File: src/rtl/irq_pending_ctrl.sv
// Interrupt pending controller: edge-detects four request lines into a pending
// vector and presents the highest-priority unmasked one until acknowledged.
module irq_pending_ctrl (
  input  logic       clk,
  input  logic       rst,
  input  logic [3:0] req,
  input  logic [3:0] mask,
  input  logic       ack,
  output logic [3:0] pend,
  output logic       irq_valid,
  output logic [1:0] irq_id,
  output logic [7:0] svc_cnt
);

  typedef enum logic [1:0] {
    IDLE    = 2'd0,
    PRESENT = 2'd1,
    GAP     = 2'd2
  } state_t;

  state_t     state, state_nxt;
  logic [3:0] req_d;
  logic [3:0] rise;
  logic [3:0] eligible;
  logic [3:0] clr;
  logic [3:0] pend_nxt;
  logic [1:0] top_id;
  logic [1:0] id_nxt;
  logic       svc;

  assign rise     = req & ~req_d;
  assign eligible = pend & ~mask;

  // Fixed priority: bit 3 wins.
  always_comb begin
    // NOTE: every output of a combinational block gets a default first so no latch is inferred.
    top_id = 2'd0;
    if (eligible[3])      top_id = 2'd3;
    else if (eligible[2]) top_id = 2'd2;
    else if (eligible[1]) top_id = 2'd1;
    else if (eligible[0]) top_id = 2'd0;
  end

  always_comb begin
    state_nxt = state;
    id_nxt    = irq_id;
    svc       = 1'b0;
    case (state)
      IDLE: begin
        if (eligible != 4'd0) begin
          id_nxt    = top_id;
          state_nxt = PRESENT;
        end
      end
      PRESENT: begin
        if (ack) begin
          svc       = 1'b1;
          state_nxt = GAP;
        end
      end
      GAP:     state_nxt = IDLE;
      default: state_nxt = IDLE;
    endcase
  end

  // Set is OR-ed in after the clear, so a rise coinciding with ack keeps the bit.
  assign clr      = svc ? (4'b0001 << irq_id) : 4'd0;
  assign pend_nxt = (pend & ~clr) | rise;

  always_ff @(posedge clk or posedge rst) begin
    if (rst) begin
      state     <= IDLE;
      req_d     <= 4'd0;
      pend      <= 4'd0;
      irq_valid <= 1'b0;
      irq_id    <= 2'd0;
      svc_cnt   <= 8'd0;
    end else begin
      // NOTE: sequential state uses non-blocking assignments so all registers update from pre-edge values.
      state     <= state_nxt;
      req_d     <= req;
      pend      <= pend_nxt;
      irq_valid <= (state_nxt == PRESENT);
      irq_id    <= id_nxt;
      if (svc) svc_cnt <= svc_cnt + 8'd1;
    end
  end

endmodule

File: config.mk
export PLATFORM = asap7
export DESIGN_NAME = irq_pending_ctrl
export DESIGN_NICKNAME = d
export VERILOG_FILES = /design/src/rtl/irq_pending_ctrl.sv
export SDC_FILE = /design/constraint.sdc
export NUM_CORES = 1
export LEC_CHECK = 0
export ABC_CLOCK_PERIOD_IN_PS = 650
export BUFFER_PORTS_ARGS = -buffer_cell BUFx2_ASAP7_75t_R
export CORE_AREA = 1.5 1.5 6.7 6.9
export CORNER = TC
export DETAILED_ROUTE_END_ITERATION = 8
export DIE_AREA = 0 0 8.2 8.4
export PLACE_DENSITY = 0.74
export SYNTH_ARGS = -nofsm -noshare
export SYNTH_HDL_FRONTEND = slang
export SYNTH_SLANG_ARGS = --single-unit
File: constraint.sdc
# times in ps, capacitances in fF
create_clock -name clk -period 650 [get_ports clk]
set_input_delay 97.5 -clock clk [delete_from_list [all_inputs] [get_ports clk]]
set_output_delay 97.5 -clock clk [all_outputs]
set_load 2 [all_outputs]
# Word-level counts from Yosys, hierarchy flattened
# Index checks and enable logic that the tools add are counted.
# totals
out_inout_bits	15
regBits	21
input_bits	11
# classes
n_addsub	1
n_mux	9
n_shift	1
n_eq_ne	2
bitwise	7
n_reduce_logical	3
# op_table
operator	n
$and A4 B4 Y4	3
$not A4 Y4	3
$add A8 B1 Y8 const B	1
$mux W2	4
$eq A2 B1 Y1 const B	2
$mux W4	1
$or A4 B4 Y4	1
$pmux W2 S2	1
$reduce_bool A4 Y1	1
$shl A1 B2 Y4 const A	1
$mux W1	3
$logic_not A2 Y1	1
$reduce_and A2 Y1	1

# Logic depth before layout (Yosys ltp)
# logic_depth
depth_word	6
mapped_depth	5

# Least setup slack after synthesis
# OpenSTA, ideal clock, no wires.
# synth_path
kind	input to register
start	in ack
end	reg svc_cnt[7]
n_path_buf	0
t_arrival_ps	221.5
stages	4
setup_slack_ps	402.3
path_cell_list	INVx1 OR4x1 OR5x1 XNOR2x1
# synth_between
elab_chain_len	2
# synth_rtl
element	line	text
start, declared	8	input logic ack,
$mux W1	56	if (ack) begin
$mux W1	48	case (state)
end signal, assigned	85	if (svc) svc_cnt <= svc_cnt + 8'd1;
end, declared	12	output logic [7:0] svc_cnt
# Every way passes these cells.
# A chain may end at the register's enable or synchronous reset.

# Worst setup path after layout
# layout_path
start	reg svc_cnt[3]
end	out svc_cnt[3]
# No word-level cell between the ends.

==> results.toml <==
[placement]
dp.cells = 161
io_buffers = 25
place.gp.congestion = 0.499
hpwl_microns = 186

[critical_path]
end_kind = "primary output"
critPathKind = "register to primary output"
cp-start-kind = "register"
crit_arrival_ps = 174
path_max_fanout = 5
required_ps = 553

[power]
p_leak_nw = 9.43
pwr_density_cell_mw_per_mm2 = 9130
ir_drop_mv = 3.71

[cts]
clockBufferDepth = 2
cts-htree-levels = 1
clk_pin_slew_ps = 33
clock_latency_ps = 46
clock_sinks = 20
root_buffer = "BUFx2"
cts_tree = "done"
cts_hold_buf = 0
ctsResizeCount = 0
cts_buffers = 3
post_cts.repair.setup_buffers = 0

[synth]
ys_ff_latch = 20
yosys_warnings = 1
syn-cell-area_sq_um = 12.7
synth-seq-area-share_pct = 59.5
syn_inst = 79
synth_top_area_share_pct = 59.5
ys_types = 20
postSynthAreaPerCell_sq_um = 0.161
yosys.area.top_type = "DFFASRHQNx1"
synthTopCellsByArea = "DFFASRHQNx1 59%, INVx1 7.2%, OR3x1 5.5%, XNOR2x2 5.0%, AO22x1 4.1%"

[floorplan]
ios = 26
initial_core_util_pct = 47.9
die_h_microns = 8.40
rows = 19
die_w_microns = 8.20
core_sq_um = 26.6
die_area_sq_um = 68.9

[timing]
period_needed_ps = 272
max_freq_ghz = 3.68
post-route-period-util_pct = 41.8
tns_ps = 0
slew_violations = 0
hold_viol_final = 0
fin_skew_ps = 4.57
whs_ps = 48.8
setup_viol = 0
rsz0062_at_grt = "no"
timing.slew.headroom_pct = 48.0
worst_slew_pin_slew_ps = 167

[drt]
via_per_inst = 5.13
drc_errors = 0
ant_nets = 0
drtPass1Iterations = 2
avgRoutedWirePerCell_microns = 1.38
totalWireLength_microns = 226
route.vias.total = 842
drt_iter0_markers = 30

[global_route]
grt.overflow.total = 0
grt_pass1_wl_microns = 375
grt.total_usage_pct = 4.35
grt_pass1_vias = 847
grt_max_degree = 21

[final_layout]
syn2layout_area_growth_pct = 31.2
drive_above_1_share_pct = 30.2
stdcell_count = 164
antennaDiodeCount = 0
finalNetCount = 139
n_fill_cell = 159

[status]
status = "finished clean"

[hold_path]
hold_class = "primary input to register"

[job]
maxCapViolCount = 0
==> per-stage QoR <==
stage | setup slack (ps) | power (W) | area [sq um] | utilization, %
after floorplan | 402 | 0.000118 | 13.6 | -
after global placement | 382 | 0.000139 | 16.5 | 62.1
after detailed placement | 380 | 0.000140 | 16.5 | 62.1
after CTS | 377 | 0.000154 | 16.7 | 62.9
after global routing | 369 | 0.000160 | 16.7 | 62.9
final | 378 | 0.000153 | 16.7 | 62.9
==> per-layer routing <==
layer | wire length [microns] | global-route usage [%] | vias up
M7 | 0 | 0 | -
M6 | 0 | 0 | 0
M5 | 15 | 2.22 | 0
M4 | 17 | 2.07 | 19
M3 | 108 | 8.71 | 37
M2 | 85 | 8.40 | 463
M1 | - | - | 323
==> power by group <==
group          internal (W)  leakage (nW)  switching [W]
Clock            0.00000484         0.205      0.0000102
Combinational     0.0000336          5.53      0.0000342
Sequential        0.0000564          3.70      0.0000134
Total             0.0000949          9.43      0.0000578
==> path summary, 6_finish.rpt <==
kind                                         from                     end  slack, ps  cells after the start
max                        svc_cnt[3]$_DFFE_PP0P_              svc_cnt[3]        378                      2
min                                        req[3]      req_d[3]$_DFF_PP0_         49                      1
max reg2reg                svc_cnt[0]$_DFFE_PP0P_  svc_cnt[7]$_DFFE_PP0P_        397                      4
min reg2reg                    req_d[1]$_DFF_PP0_       pend[1]$_DFF_PP0_         60                      1
max in group asynchronous                     rst   irq_id[0]$_DFFE_PP0P_        532                      2
min in group asynchronous                     rst       pend[1]$_DFF_PP0_         88                      2
==> synthesized netlist by cell type (all sizes together) <==
library cell	count
AO22	4
OA21	2
AO32	1
OR4	2
INV	21
OR5	1
XNOR2	6
AO21	1
NAND2	3
AND3	1
NOR2	2
OR3	8
TIEHI	1
OAI21	1
AND2	1
OAI22	1
DFFASRHQN	20
OA22	2
OR2	1
==> cells by family (layout without fill, tap and decap cells) <==
| group | after synthesis | in the layout | synth area share, % |
|---|---|---|---|
| AND/OR/NAND/NOR | 19 | 19 | 13.5 |
| buffers and inverters | 21 | 49 | 7.21 |
| flip-flops | 20 | 20 | 59.5 |
| AO/OA/AOI/OAI | 12 | 12 | 11.7 |
| other | 1 | 20 | 0.343 |
| XOR/XNOR | 6 | 6 | 7.78 |
==> placed cells by master (no fill, tap or decap), types with 2 or more instances in the layout <==
cell type	n
OA22x2	2
NAND2x1	3
XNOR2x2	4
DFFASRHQNx1	20
AO22x1	4
OR3x1	8
OA21x2	2
INVx1	21
OR4x1	2
XNOR2x1	2
TIEHIx1	20
NOR2x1	2
BUFx2	28
==> critical path, stage by stage, from the launching register on <==
cell and delay [ps]:
DFFASRHQNx1 80, INVx1 23, BUFx2 26
==> state kept, by name, summed over array words and instances, names as in the netlist <==
name and cells:
irq_valid 1, state 1, req_d 4, irq_id 2, svc_cnt 8, pend 4
==> final cells by class <==
cell class	instances	area, sq um	share of cell area (%)
tap	38	1.11	6.63
inverter	21	0.919	5.49
timing repair buffer	25	1.82	10.9
clock buffer	3	0.219	1.31
multi-input combinational	37	4.20	25.1
sequential	20	7.58	45.3
tie	20	0.875	5.23
No activity file was read; power rests on OpenSTA's default activity.
